--- config.mk ---
export PLATFORM = asap7
export DESIGN_NAME = face_core_scheduler
export DESIGN_NICKNAME = d
export VERILOG_FILES = /design/src/rtl/face_core_scheduler_pkg.sv /design/src/rtl/face_core_scheduler_rr_pick.sv /design/src/rtl/face_core_scheduler.sv
export SDC_FILE = /design/constraint.sdc
export NUM_CORES = 1
export LEC_CHECK = 0
export BUFFER_PORTS_ARGS = -buffer_cell BUFx4_ASAP7_75t_R
export CORE_UTILIZATION = 23
export CORNER = BC
export CTS_BUF_LIST = BUFx2_ASAP7_75t_R
export CTS_CLUSTER_DIAMETER = 40
export DETAILED_ROUTE_END_ITERATION = 16
export HOLD_SLACK_MARGIN = 12.0
export PLACE_DENSITY = 0.43
export SYNTH_ARGS = -nofsm -noshare
export SYNTH_HDL_FRONTEND = slang
export SYNTH_SLANG_ARGS = --single-unit
export TNS_END_PERCENT = 1
--- constraint.sdc ---
# times in ps, capacitances in fF
create_clock -name clk -period 400 [get_ports clk]
set_input_delay 40 -clock clk [delete_from_list [all_inputs] [get_ports clk]]
set_output_delay 40 -clock clk [all_outputs]
set_load 5 [all_outputs]
--- src/rtl/face_core_scheduler_pkg.sv ---
// face_sched_pkg: shared state type and sizing helpers for the face-core scheduler
package face_sched_pkg;
  typedef enum logic [1:0] {ST_IDLE, ST_DISPATCH, ST_DRAIN} state_e;
  localparam int DEF_TILE_IDX_W = 6;
  function automatic int wd_width(input int timeout);
    return $clog2(timeout + 1);
  endfunction
endpackage

--- src/rtl/face_core_scheduler_rr_pick.sv ---
// rr_pick: combinational round-robin priority encoder, first request at or above ptr with wrap
module rr_pick #(
  parameter int N = 4,
  parameter int IW = $clog2(N)
) (
  input  logic [N-1:0]  req_i,
  input  logic [IW-1:0] ptr_i,
  output logic [N-1:0]  gnt_o,
  output logic [IW-1:0] idx_o,
  output logic          any_o
);
  always_comb begin
    idx_o = '0;
    for (int i = N - 1; i >= 0; i--)
      if (req_i[(int'(ptr_i) + i) % N]) idx_o = IW'((int'(ptr_i) + i) % N);
    any_o = |req_i;
    gnt_o = any_o ? (N'(1) << idx_o) : '0;
  end
endmodule

--- src/rtl/face_core_scheduler.sv ---
// face_core_scheduler: hands frame tiles to idle detection cores round-robin and tracks completion
module face_core_scheduler import face_sched_pkg::*; #(
  parameter int N_CORES    = 4,
  parameter int TILE_IDX_W = DEF_TILE_IDX_W,
  parameter int TIMEOUT    = 1000000
) (
  input  logic                  clk,
  input  logic                  reset,
  input  logic                  go,
  input  logic [TILE_IDX_W-1:0] num_tiles,
  input  logic [N_CORES-1:0]    core_done,
  output logic [N_CORES-1:0]    core_start,
  output logic [TILE_IDX_W-1:0] tile_id,
  output logic                  busy,
  output logic                  all_done,
  output logic [TILE_IDX_W:0]   tiles_completed,
  output logic                  timeout_err
);
  localparam int PW = $clog2(N_CORES);
  localparam int WW = wd_width(TIMEOUT);
  state_e state_q, state_d;
  logic [N_CORES-1:0] core_busy_q, core_busy_d, core_start_q, core_start_d, acc, gnt;
  logic [PW-1:0] rr_ptr_q, rr_ptr_d, gidx;
  logic [TILE_IDX_W-1:0] next_tile_q, next_tile_d, num_tiles_q, num_tiles_d, tile_id_q, tile_id_d;
  logic [TILE_IDX_W:0] done_q, done_d, ndone;
  logic [WW-1:0] wd_q, wd_d;
  logic busy_q, busy_d, all_done_q, all_done_d, err_q, err_d, gany, evt, fire, dispatch;

  rr_pick #(.N(N_CORES)) u_pick (
    .req_i(~core_busy_q), .ptr_i(rr_ptr_q), .gnt_o(gnt), .idx_o(gidx), .any_o(gany)
  );

  assign acc = core_done & core_busy_q;

  always_comb begin
    ndone = '0;
    for (int i = 0; i < N_CORES; i++) ndone = ndone + (TILE_IDX_W+1)'(acc[i]);
  end

  // selection uses registered busy, so a core freed this cycle waits one cycle for new work
  always_comb begin
    evt          = |core_start_q || |acc;
    fire         = !evt && |core_busy_q && wd_q == WW'(TIMEOUT - 1);
    dispatch     = state_q == ST_DISPATCH && next_tile_q < num_tiles_q && gany && !fire;
    state_d      = state_q;
    core_busy_d  = (core_busy_q & ~acc) | (dispatch ? gnt : '0);
    rr_ptr_d     = dispatch ? ((gidx == PW'(N_CORES - 1)) ? '0 : gidx + 1'b1) : rr_ptr_q;
    next_tile_d  = next_tile_q + TILE_IDX_W'(dispatch);
    num_tiles_d  = num_tiles_q;
    done_d       = done_q + ndone;
    wd_d         = (evt || core_busy_q == '0) ? '0 : wd_q + 1'b1;
    core_start_d = dispatch ? gnt : '0;
    tile_id_d    = dispatch ? next_tile_q : '0;
    busy_d       = busy_q;
    all_done_d   = 1'b0;
    err_d        = err_q;
    case (state_q)
      ST_IDLE: if (go) begin
        err_d      = 1'b0;
        all_done_d = num_tiles == '0;
        if (num_tiles != '0) begin
          num_tiles_d = num_tiles;
          next_tile_d = '0;
          done_d      = '0;
          busy_d      = 1'b1;
          state_d     = ST_DISPATCH;
        end
      end
      ST_DISPATCH: if (next_tile_d == num_tiles_q) state_d = ST_DRAIN;
      ST_DRAIN: if (core_busy_q == '0 && done_q == {1'b0, num_tiles_q}) begin
        all_done_d = 1'b1;
        busy_d     = 1'b0;
        state_d    = ST_IDLE;
      end
      default: state_d = ST_IDLE;
    endcase
    if (fire) begin
      err_d       = 1'b1;
      core_busy_d = '0;
      busy_d      = 1'b0;
      state_d     = ST_IDLE;
    end
  end

  always_ff @(posedge clk or posedge reset) begin
    if (reset) begin
      state_q      <= ST_IDLE;
      core_busy_q  <= '0;
      rr_ptr_q     <= '0;
      next_tile_q  <= '0;
      num_tiles_q  <= '0;
      done_q       <= '0;
      wd_q         <= '0;
      core_start_q <= '0;
      tile_id_q    <= '0;
      busy_q       <= 1'b0;
      all_done_q   <= 1'b0;
      err_q        <= 1'b0;
    end else begin
      state_q      <= state_d;
      core_busy_q  <= core_busy_d;
      rr_ptr_q     <= rr_ptr_d;
      next_tile_q  <= next_tile_d;
      num_tiles_q  <= num_tiles_d;
      done_q       <= done_d;
      wd_q         <= wd_d;
      core_start_q <= core_start_d;
      tile_id_q    <= tile_id_d;
      busy_q       <= busy_d;
      all_done_q   <= all_done_d;
      err_q        <= err_d;
    end
  end

  assign core_start      = core_start_q;
  assign tile_id         = tile_id_q;
  assign busy            = busy_q;
  assign all_done        = all_done_q;
  assign tiles_completed = done_q;
  assign timeout_err     = err_q;
endmodule
After elaboration in Yosys (flattened, before gate mapping)

Cells that the tools add are included.

Output and inout bits: 20
Bits in registers: 60

Shift-type cells: 1
Multiplexer cells: 44
Bitwise gates (word level): 8
Equal/unequal tests: 10
Add/subtract/negate cells: 10
Magnitude comparators: 5
Reductions and logical operators: 28

Operators with widths:

| operator                | number |
|---|---|
| $mux W6                 | 4 |
| $mux W7                 | 3 |
| $add A20 B1 Y20 const B | 1 |
| $eq A20 B20 Y1 const B  | 1 |
| $mux W2                 | 10 |
| $mux W20                | 1 |
| $mux W1                 | 16 |
| $reduce_or A4 Y1        | 4 |
| $lt A3 B4 Y1 const B    | 3 |
| $mux W4                 | 3 |
| $ne A3 B3 Y1 const B    | 3 |
| $and A4 B4 Y4           | 2 |
| $bmux W1 S2             | 4 |
| $not A4 Y4              | 2 |
| $reduce_and A4 Y1       | 2 |
| $add A7 B4 Y7           | 1 |
| $eq A7 B6 Y1            | 1 |
| $add A6 B1 Y6           | 1 |
| $eq A6 B6 Y1            | 1 |
| $logic_and A1 B1 Y1     | 6 |
| $logic_not A6 Y1        | 1 |
| $lt A6 B6 Y1            | 1 |
| $pmux W2 S3             | 1 |
| $reduce_bool A6 Y1      | 1 |
| other kinds (22)        | 33 |

Logic depth before layout (Yosys ltp)

Gate-level depths: netlist of run 1.

Word-level depth: 15
Depth in mapped cells: 12
Depth with buffers taken out: 9

Hierarchy

Synthesis of run 1 repeated with hierarchy kept, for this count alone.

Cells, all modules: 370
Area total of the unflattened synthesis: 52.328 um2

Modules (own cells, without submodules):

| module              | times used | seq. area each (um2) | cells each | area each (um2) |
|---|---|---|---|---|
| face_core_scheduler | 1          | 22.745               | 339        | 49.441 |
| rr_pick             | 1          | 0.000                | 31         | 2.887 |

Worst setup path before layout of run 1

OpenSTA, ideal clock, no wires.

Path kind: reg-to-reg
From: reg wd_q[0]
To: reg wd_q[19]
Arrival: 314.1 ps
Path buffers: 1
Path slack: 71.3 ps
Data required time: 385.4 ps
Stages on the path, launching flop included: 11
Cells stage by stage: DFFASRHQNx1 > OR5x1 > OR2x2 > BUFx6f > OR4x2 > OR5x1 > OR3x2 > OR3x2 > OR3x2 > XNOR2x1 > AND2x4

Longest elaborated chain between the ends: 2

RTL lines:

| element                | line                       | text |
|---|---|---|
| start, declared        | face_core_scheduler.sv:26  | `logic [WW-1:0] wd_q, wd_d;` |
| start signal, assigned | face_core_scheduler.sv:106 | `wd_q <= wd_d;` |
| $add A20 B1 Y20        | face_core_scheduler.sv:51  | `wd_d = (evt \|\| core_busy_q == '0) ? '0 : wd_q + 1'b1;` |
| $mux W20               | face_core_scheduler.sv:51  |  |
| via wd_d[19]           | face_core_scheduler.sv:26  |  |

The timed path passes the listed nets, and every way through them passes these cells.
A chain may end at the register's enable or synchronous reset.

Worst setup path in the final report of run 1

Ends and elaborated chain as after synthesis.

==> flow_metrics.tcl, run 1 <==
set metrics [dict create \
    dr.pass1.iters 4 \
    clock-sinks 60 \
    critPathArrivalTime_ps 373 \
    synth_cell_types 37 \
    first_global_vias 3048 \
    grt_use_m4_pct 1.56 \
    m2_usage_pct 10.6 \
    final_hold_viol_count 0 \
    syn_inst 335 \
    yosysWarnings 1 \
    drive_gt1_share_pct 29.4 \
    vdd_drop_max_mv 3.41 \
    wl_per_cell_um 1.75 \
    start_util_pct 23.5 \
    port_buffers 32 \
    cp_common_cell "OR3x2" \
    cp_slowest_stage_delay_ps 58 \
    vias 3260 \
    grt_first_pass_wirelength_mm 1.54 \
    fin_nets 448 \
    multi_input_area_um2 23.1 \
    path_max_fanout 7 \
    dp_hpwl_um 709 \
    core_um2 208 \
    ios 33 \
    outcome "finished, final reports clean" \
    synth_area_per_cell_um2 0.146 \
    dp_cells 522 \
    area_growth_pct 20.0 \
    fin_tns_setup_ps 0 \
    synthArstFlopShare_pct 100 \
    reg2reg_slack_ps 62 \
    synth_seq_cells 60 \
    relSlewSlack_pct 39.0 \
    gp_congestion 0.526 \
    pwr_density_cell_nw_per_um2 19100 \
    startpoint_type "flip-flop" \
    cts_resized 0 \
    ant_nets 0 \
    htreeDepth 3 \
    routed_wl_um 955 \
    synth_area_leaders "DFFASRHQNx1, XNOR2x2, AND3x1" \
    overflow 0 \
    critPathCaptureType "flip-flop" \
    slew_viol_final 0 \
    track_usage_pct 4.39 \
    period_share_pct 84.6 \
    grt_use_m3_pct 7.85 \
    cts_max_path_buffers 2 \
    viasPerCell 5.98 \
    hp-class "input port to flip-flop" \
    drv_cap 0 \
    cts_setup_buffers 0 \
    cts_root_buffer "BUFx2" \
    synth_top_cell_by_area "DFFASRHQNx1" \
    fill_cells 972 \
    min_period_ps 338 \
    worst_pin_slew_ps 195 \
    cpMaxStageDelayCell "DFFASRHQNx1" \
    grt_start_max_net_pins 61 \
    cts_made_buffers 9 \
    skew_ps 4.82 \
    cts_hold_buf 6 \
    place_area_um2 57.1 \
    fp.dieArea_um2 275 \
    clkTransAtPathRegs_ps 22 \
    core.rowCount 53 \
    postLayoutCellArea_um2 58.7 \
    fmax_mhz 2960 \
    p_leak_nw 28.1 \
    rsz0062_at_grt "no" \
    synth_flop_cell "DFFASRHQNx1" \
    die_w_um 16.6 \
    critPathRequiredTime_ps 435 \
    antenna_cells 0 \
    seqCellArea_um2 22.7 \
    busiest_layer "M2" \
    stdcell_count 545 \
    synth_top_area_share_pct 46.5 \
    fin_util_pct 28.3 \
    die_y_um 16.6 \
    cp_cell_sequence "OR5x1, OR2x2, OR4x2, OR5x1, OR3x2, OR3x2, OR3x2, XNOR2x1, AND2x4" \
    clk_latency_ps 47 \
    drc 0 \
    finalSetupViolCount 0 \
    first_iter_violations 62 \
    cts_tree "built" \
    yosysSeqAreaShare_pct 46.5 \
    netlist_area_um2 48.9 \
    critical_path_class "flip-flop to flip-flop" \
]
## synthesized netlist by cell type (all sizes together), types with 2 or more instances
master,number
AND2,18
AND3,32
AND4,7
AND5,5
AO21,14
AO22,4
AO221,3
AOI21,6
AOI22,2
BUF,10
DFFASRHQN,60
INV,51
MAJ,2
NAND2,21
NAND3,3
NOR2,11
OA21,11
OA211,3
OAI21,9
OR2,6
OR3,16
OR4,5
OR5,5
XNOR2,21
XOR2,5
## critical path: cells and delay by family (launching register included)
| family | cells | cell delay [ps] |
|---|---|---|
| simple gates | 8 | 257 |
| flops | 1 | 58 |
| xor+xnor | 1 | 11 |
## final timing paths
kind	start	endpoint	cells after the start
max	wd_q[0]	wd_q[19]	9
min	core_done[3]	core_busy_q[3]	3
max reg2reg	wd_q[0]	wd_q[19]	9
min reg2reg	timeout_err	timeout_err	1
max in group asynchronous	reset	tile_id[1]	2
min in group asynchronous	reset	tiles_completed[2]	2
## flip-flops by register name (all words and copies together) (netlist names), 2 cells and up
register,cells
core_busy_q,4
rr_ptr_q,2
next_tile_q,6
state_q,2
tile_id,6
core_start,4
num_tiles_q,6
tiles_completed,7
wd_q,20
## routing by layer
layer | routed length [um] | up-vias | share of wire (%)
M1 | - | 1262 | -
M2 | 438 | 1882 | 46
M3 | 433 | 89 | 45
M4 | 54 | 27 | 5.7
M5 | 28 | 0 | 2.9
M6 | 0 | 0 | 0
M7 | 0 | - | 0
## report_power, final
part	leakage (nW)	total (mW)	switching [mW]	internal, mW
Combinational	21.0	0.636	0.302	0.334
Clock	0.690	0.127	0.0852	0.0416
Sequential	6.49	0.358	0.0821	0.276
## placed cells by master, fill, tap and decap left out, types with 4 or more instances in the layout
cell type	netlist	routed
OR2x2	5	5
AO21x1	14	14
OR3x1	11	11
AND4x1	7	7
TIEHIx1	1	60
NAND2x1	21	21
AND5x1	5	5
DFFASRHQNx1	60	60
INVx1	51	50
OR5x1	5	5
BUFx2	9	18
AND3x1	32	32
AND2x2	17	17
XOR2x2	5	5
AO22x1	4	4
AOI21x1	6	6
OAI21x1	9	9
XNOR2x2	20	20
NOR2x1	11	11
BUFx4	0	32
OR4x1	4	4
OA21x2	11	11
## stage by stage
stage / hold slack, ps / setup slack (ps) / power [mW]
floorplan: 37.1 / 71.3 / 0.906
global placement: 42.3 / 68.1 / 1.00
detailed placement: 42.6 / 65.5 / 1.00
CTS: 12.7 / 62.7 / 1.13
global route: 12.4 / 53.9 / 1.17
finish: 16.7 / 61.8 / 1.12
## logic make-up (layout without fill, tap and decap cells)
logic type / after synthesis / after routing / synth area share, %
AOI/OAI and AO/OA: 54 / 54 / 12.5
xor gates and xnor gates: 26 / 26 / 8.55
and+or+nand+nor: 130 / 130 / 25.3
other: 1 / 60 / 0.0894
DFF: 60 / 60 / 46.5
buffers and inverters: 61 / 106 / 6.20
adders and majority gates: 3 / 3 / 0.954
## final cells by class
cell class | instances | share of cell area [%]
multi-input cells | 213 | 39.3
flip-flops and latches | 60 | 38.7
repair buffers | 39 | 6.43
well taps | 106 | 5.26
tie cells | 60 | 4.47
inverters | 51 | 3.82
clock buffers | 11 | 1.37
clock inverters | 5 | 0.571
No activity file was read; power rests on OpenSTA's default activity.
==> run 2: changes to the inputs <==
Settings changed: ABC_AREA from default to 1, PLACE_DENSITY 0.43 to 0.44.
Clock period 400 ps to 290 ps, I/O delays scaled along.
==> run 2 against run 1 <==
  * The run now ends with setup timing unresolved
  * Register-to-register slack lost 67 ps
  * Global-route usage grew 0.13 points
  * Sequential power grew 23%
  * Die area grew 15%
  * Synthesized cell count grew 30%
  * Fmax grew 15%
  * Wire length grew 18%
  * Critical endpoint is now tiles_completed[5]
  * Highest routed layer unchanged
==> flow_metrics.tcl, run 2 <==
set metrics [dict create \
    outcome "finished with violations" \
    violations "setup timing" \
    path_max_fanout 3 \
    seqCellArea_um2 22.7 \
    finalSetupViolCount 2 \
    netlist_area_um2 57.5 \
    synthTopCellsByCount "INVx1, DFFASRHQNx1, NOR2x1" \
    synth_seq_cells 60 \
    yosysSeqAreaShare_pct 39.6 \
    synth_most_common_cell "INVx1" \
    clk_latency_ps 49 \
    fill_cells 1169 \
    synth_adder_area_share_pct 0.355 \
    rsz0062_at_grt "yes" \
    largest_reg_flops 20 \
    synth_top_area_share_pct 39.6 \
    drv_cap 0 \
    ant_nets 0 \
    routed_wl_mm 1.12 \
    vias 3794 \
    fmax_mhz 3390 \
    stdcell_count 692 \
    clkTransAtPathRegs_ps 30 \
    synth_compound_area_share_pct 14.1 \
    first_global_vias 3814 \
    synthArstFlopShare_pct 100 \
    fp.dieArea_um2 317 \
    critPathCaptureType "flip-flop" \
    grt_first_pass_wirelength_mm 1.85 \
    fin_nets 585 \
    ios 33 \
    grt_start_max_net_pins 61 \
    synth_area_leaders "DFFASRHQNx1, NOR2x1, NAND2x1" \
    layout_common_cells "INVx1, DFFASRHQNx1, TIEHIx1" \
    gp_congestion 0.543 \
    overflow 0 \
    drive_gt1_share_pct 30.9 \
    synth_xor_area_share_pct 4.26 \
    wl_per_cell_um 1.62 \
    first_iter_violations 47 \
    final_common_cell "INVx1" \
    dp_hpwl_um 865 \
    start_util_pct 23.3 \
    syn_inst 437 \
    cts_tree "built" \
    top_register "wd_q" \
    p_leak_nw 35.5 \
    viasPerCell 5.48 \
    critPathRequiredTime_ps 329 \
    port_buffers 32 \
    critical_path_class "flip-flop to flip-flop" \
    skew_ps 6.03 \
    synth_comb_area_leader "simple AND/OR/NAND/NOR gates" \
    dp_cells 659 \
    cts_made_buffers 9 \
    multi_input_area_um2 30.0 \
    finalPower_mw 1.97 \
    track_usage_pct 4.52 \
    synth_area_per_cell_um2 0.132 \
    critPathArrivalTime_ps 334 \
    relSlewSlack_pct 49.8 \
    synth_cell_types 34 \
    die_w_um 17.8 \
    final_hold_viol_count 0 \
    min_period_ps 295 \
    slew_viol_final 0 \
    fin_ws_ps -5.08 \
    clock-sinks 60 \
    hp-class "input port to flip-flop" \
    synth_top_cell_by_area "DFFASRHQNx1" \
    worst_pin_slew_ps 161 \
    synth-simple-area-share_pct 33.4 \
    yosysWarnings 1 \
    period_share_pct 102 \
    synth_flop_cell "DFFASRHQNx1" \
    die_y_um 17.8 \
    antenna_cells 0 \
    drc 0 \
    startpoint_type "flip-flop" \
    pwr_density_cell_nw_per_um2 27900 \
    core.rowCount 58 \
    cts_max_path_buffers 2 \
    cts_root_buffer "BUFx2" \
    htreeDepth 3 \
    core_um2 247 \
    area_growth_pct 22.8 \
    dr.pass1.iters 3 \
    vdd_drop_max_mv 4.36 \
]
[run 2: cell types whose count changed after synthesis, moves of 10 or more]
cell	change
NOR2x1	+38
NAND2x1	+25
XNOR2x2	-12
INVx1	+27
NAND2x2	+10
AO21x1	+10
OR3x1	-11
[run 2: metrics by stage]
step | setup slack (ps) | util [%] | TNS, ps | cell area (um^2) | hold WS, ps
detailed placement | -3.93 | 27.6 | -3.93 | 68.1 | 38.4
global route | -18.7 | 28.6 | -35.9 | 70.6 | 12.3
finish | -5.08 | 28.6 | -7.94 | 70.6 | 15.3
CTS | -6.20 | 28.5 | -6.20 | 70.3 | 13.8
global placement | -0.0208 | 27.6 | -0.0208 | 68.1 | 38.6
floorplan | -15.5 | - | -18.2 | 60.1 | 31.9
[run 2: path summary, 6_finish.rpt]
path / to / startpoint / cells past startpoint / slack (ps)
worst max-delay path: tiles_completed[5] / core_busy_q[0] / 15 / -5
worst min-delay path: core_busy_q[2] / core_done[2] / 4 / 15
worst max register to register: tiles_completed[5] / core_busy_q[0] / 15 / -5
worst min register to register: busy / busy / 1 / 38
max in group asynchronous: rr_ptr_q[0] / reset / 3 / 230
min in group asynchronous: wd_q[13] / reset / 3 / 19
[run 2: layout make-up]
| cell class | instances | area share [%] |
|---|---|---|
| multi-input cells | 280 | 42.5 |
| inverters | 88 | 5.74 |
| clock inverters | 7 | 0.743 |
| well taps | 116 | 4.79 |
| tie cells | 60 | 3.72 |
| repair buffers | 72 | 9.33 |
| flip-flops and latches | 60 | 32.2 |
| clock buffers | 9 | 0.929 |
[run 2: worst max-delay path, stage by stage, from the launching register on]
cell         delay (ps)
DFFASRHQNx1          49
INVx2                12
NAND2x2               9
FAx1                 36
INVx1                14
XOR2x2               25
NAND2x2              10
OAI21x1              11
NAND2x1              11
OA21x2               19
NOR2x1               11
NAND2x1              15
NOR2x1               12
NAND2x1              17
AND2x2               16
OA21x2               16
[run 2: cell families after synthesis]
family	after synthesis
buffers and inverters	96
AO/OA/AOI/OAI	77
other	1
flip-flops	60
AND/OR/NAND/NOR	187
XOR/XNOR	15
adder cells (fa/ha/maj)	1
[run 2: timing repair]
item                                    in CTS  in global routing
pin swaps                                    2                  3
gates resized for setup                      0                  1
endpoints found under the setup margin       2                  4
hold buffers                                12                  0
setup buffers                                2                  3
endpoints found under the hold margin       11                  0
[run 2: power by group]
part | switching [mW] | total [mW] | internal, mW
sequential | 0.0841 | 0.440 | 0.356
clock | 0.130 | 0.184 | 0.0538
combinational | 0.746 | 1.34 | 0.598
[run 2: metal layers]
| metal | up-vias | wire, um | track usage, % |
|---|---|---|---|
| M1 | 1551 | - | - |
| M2 | 2130 | 471 | 10.0 |
| M3 | 86 | 588 | 9.32 |
| M4 | 27 | 43 | 1.60 |
| M5 | 0 | 19 | 1.02 |
| M6 | 0 | 0 | 0 |
| M7 | - | 0 | 0 |
==> run 3: changes to the inputs <==
==> constraint.sdc (replaced) <==
# times in ps, capacitances in fF
create_clock -name clk -period 290 [get_ports clk]
set_input_delay 0 -clock clk [delete_from_list [all_inputs] [get_ports clk]]
set_output_delay 0 -clock clk [all_outputs]
set_load 5 [all_outputs]
==> run 3 against run 2 <==
  * Cell count increased by 4.5%
  * Non-clock buffer count increased by 31
  * Sequential share of layout area decreased by 0.98 points
  * Global-route usage about the same
  * Highest routed layer unchanged
  * Clock power about the same
  * Critical path type unchanged
  * Critical path depth unchanged
  * The flow still finishes with violations (setup timing)
  * Register-to-register slack about the same
  * Cell area increased by 3.1%
  * Hold slack improved by 1.0 ps
  * Sequential power about the same
==> flow_metrics.tcl, run 3 (synthesis results as in run 2) <==
set metrics [dict create \
    viasPerCell 5.53 \
    outcome "finished with violations" \
    clock-sinks 60 \
    holdPathEnd "core_busy_q[3]" \
    cp_common_cell "NAND2x1" \
    fin_tns_setup_ps -8.29 \
    postLayoutCellArea_um2 72.8 \
    top_register "wd_q" \
    cp_cell_sequence "INVx2, NAND2x2, FAx1, INVx1, XOR2x2, NAND2x2, OAI21x1, NAND2x1, OA21x2, NOR2x1, NAND2x1, NOR2x1, NAND2x1, AND2x2, OA21x2" \
    hold-path-cell-count 6 \
    start_util_pct 23.3 \
    fin_nets 616 \
    overflow 0 \
    p_leak_nw 37.0 \
    die_w_um 17.8 \
    dp_cells 658 \
    clk_latency_ps 48 \
    port_buffers 32 \
    vias 3995 \
    finalPower_mw 2.01 \
    hold_slack_ps 16.3 \
    worst-path-buf-inv 2 \
    drc 0 \
    die_y_um 17.8 \
    cpMaxStageDelayCell "DFFASRHQNx1" \
    clkTransAtPathRegs_ps 27 \
    reg2reg_slack_ps -5 \
    hp-class "input port to flip-flop" \
    cts_root_buffer "BUFx2" \
    critPathArrivalTime_ps 332 \
    startpoint_type "flip-flop" \
    ant_nets 0 \
    worst_pin_slew_ps 225 \
    dp_hpwl_um 876 \
    vdd_drop_max_mv 4.61 \
    first_iter_violations 70 \
    htreeDepth 3 \
    wl_per_cell_um 1.58 \
    r2r-start "core_busy_q[0]" \
    final_common_cell "INVx1" \
    fp.dieArea_um2 317 \
    largest_reg_flops 20 \
    relSlewSlack_pct 29.7 \
    critPathTopFamily "simple AND/OR/NAND/NOR gates" \
    reg2reg_to "tiles_completed[5]" \
    pwr_density_cell_nw_per_um2 27600 \
    critPathRequiredTime_ps 328 \
    ios 33 \
    critical_path_class "flip-flop to flip-flop" \
    cts_tree "built" \
    cts_made_buffers 9 \
    fill_cells 1229 \
    area_growth_pct 26.7 \
    track_usage_pct 4.53 \
    drv_cap 0 \
    fmax_mhz 3390 \
    min_period_ps 295 \
    place_area_um2 68.0 \
    final_hold_viol_count 0 \
    core.rowCount 58 \
    antenna_cells 0 \
    period_share_pct 102 \
    first_global_vias 3862 \
    layout_common_cells "INVx1, DFFASRHQNx1, TIEHIx1" \
    critPathCaptureType "flip-flop" \
    min_from "core_done[3]" \
    core_um2 247 \
    ff2ff_path_depth 15 \
    cts_max_path_buffers 2 \
    finalSetupViolCount 2 \
    skew_ps 5.25 \
    drive_gt1_share_pct 34.4 \
    dr.pass1.iters 4 \
    cp_slowest_stage_delay_ps 49 \
    rsz0062_at_grt "yes" \
    fin_ws_ps -4.84 \
    grt_start_max_net_pins 61 \
    stdcell_count 723 \
    slew_viol_final 0 \
    grt_first_pass_wirelength_mm 1.86 \
    violations "setup timing" \
    routed_wl_mm 1.15 \
    path_max_fanout 3 \
    gp_congestion 0.533 \
]
## run 3: cell types whose count changed in the layout (fill, tap and decap cells not counted)
| cell | change |
|---|---|
| BUFx2 | +34 |
| INVx3 | -2 |
| INVx2 | +1 |
| BUFx3 | -1 |
| INVx4 | -1 |
## run 3: stage by stage
stage / utilization, % / setup WS, ps
6_report: 29.5 / -4.84
3_5_place_dp: 27.5 / -5.73
2_1_floorplan: - / -15.5
3_3_place_gp: 27.5 / 1.44
4_1_cts: 29.4 / -6.32
5_1_grt: 29.5 / -16.2
## run 3: tightest hold or removal path: cells and delay by family
kind / cells / cell delay, ps
AO/OA/AOI/OAI: 1 / 16
buffers and inverters: 4 / 53
AND/OR/NAND/NOR: 1 / 7
## run 3: how the worst max path moves through the flow
stage                         startpoint                  to  slack [ps]  cells past startpoint
after detailed placement  core_busy_q[0]  tiles_completed[5]          -6                     15
after CTS                 core_busy_q[2]  tiles_completed[5]          -6                     15
final                     core_busy_q[0]  tiles_completed[5]          -5                     15
after global placement    core_busy_q[0]  tiles_completed[5]           1                     15
after floorplan           core_busy_q[0]  tiles_completed[5]         -16                     15
after global routing      core_busy_q[0]  tiles_completed[5]         -16                     15
## run 3: layer usage
metal	track usage [%]	wire length, um	up-vias
M3	9.43	596	107
M4	1.70	62	27
M1	-	-	1611
M2	9.82	466	2250
M5	1.09	20	0
M7	0	0	-
M6	0	0	0
## run 3: cell type report
cell class	instances	area (um^2)	area share, %
Tie cell	60	2.62	3.60
Clock buffer	11	0.802	1.10
Tap cell	116	3.38	4.64
Clock inverter	5	0.350	0.480
Multi-Input combinational cell	280	30.0	41.2
Timing Repair Buffer	103	8.84	12.1
Inverter	88	4.05	5.57
Sequential cell	60	22.7	31.2
## run 3: power by group
| group | internal [mW] | switching [mW] | leakage [nW] | total, mW |
|---|---|---|---|---|
| logic | 0.636 | 0.756 | 29.9 | 1.39 |
| registers | 0.356 | 0.0837 | 6.36 | 0.440 |
| clock network | 0.0574 | 0.123 | 0.707 | 0.181 |
| total | 1.05 | 0.963 | 37.0 | 2.01 |
## run 3: timing repair
action / in CTS / in global routing
gates resized for setup: 0 / 1
pin swaps: 2 / 6
cloned: 0 / 0
hold buffers: 43 / 1
setup buffers: 3 / 2
endpoints found under the hold margin: 54 / 6
setup endpoints to repair: 2 / 4
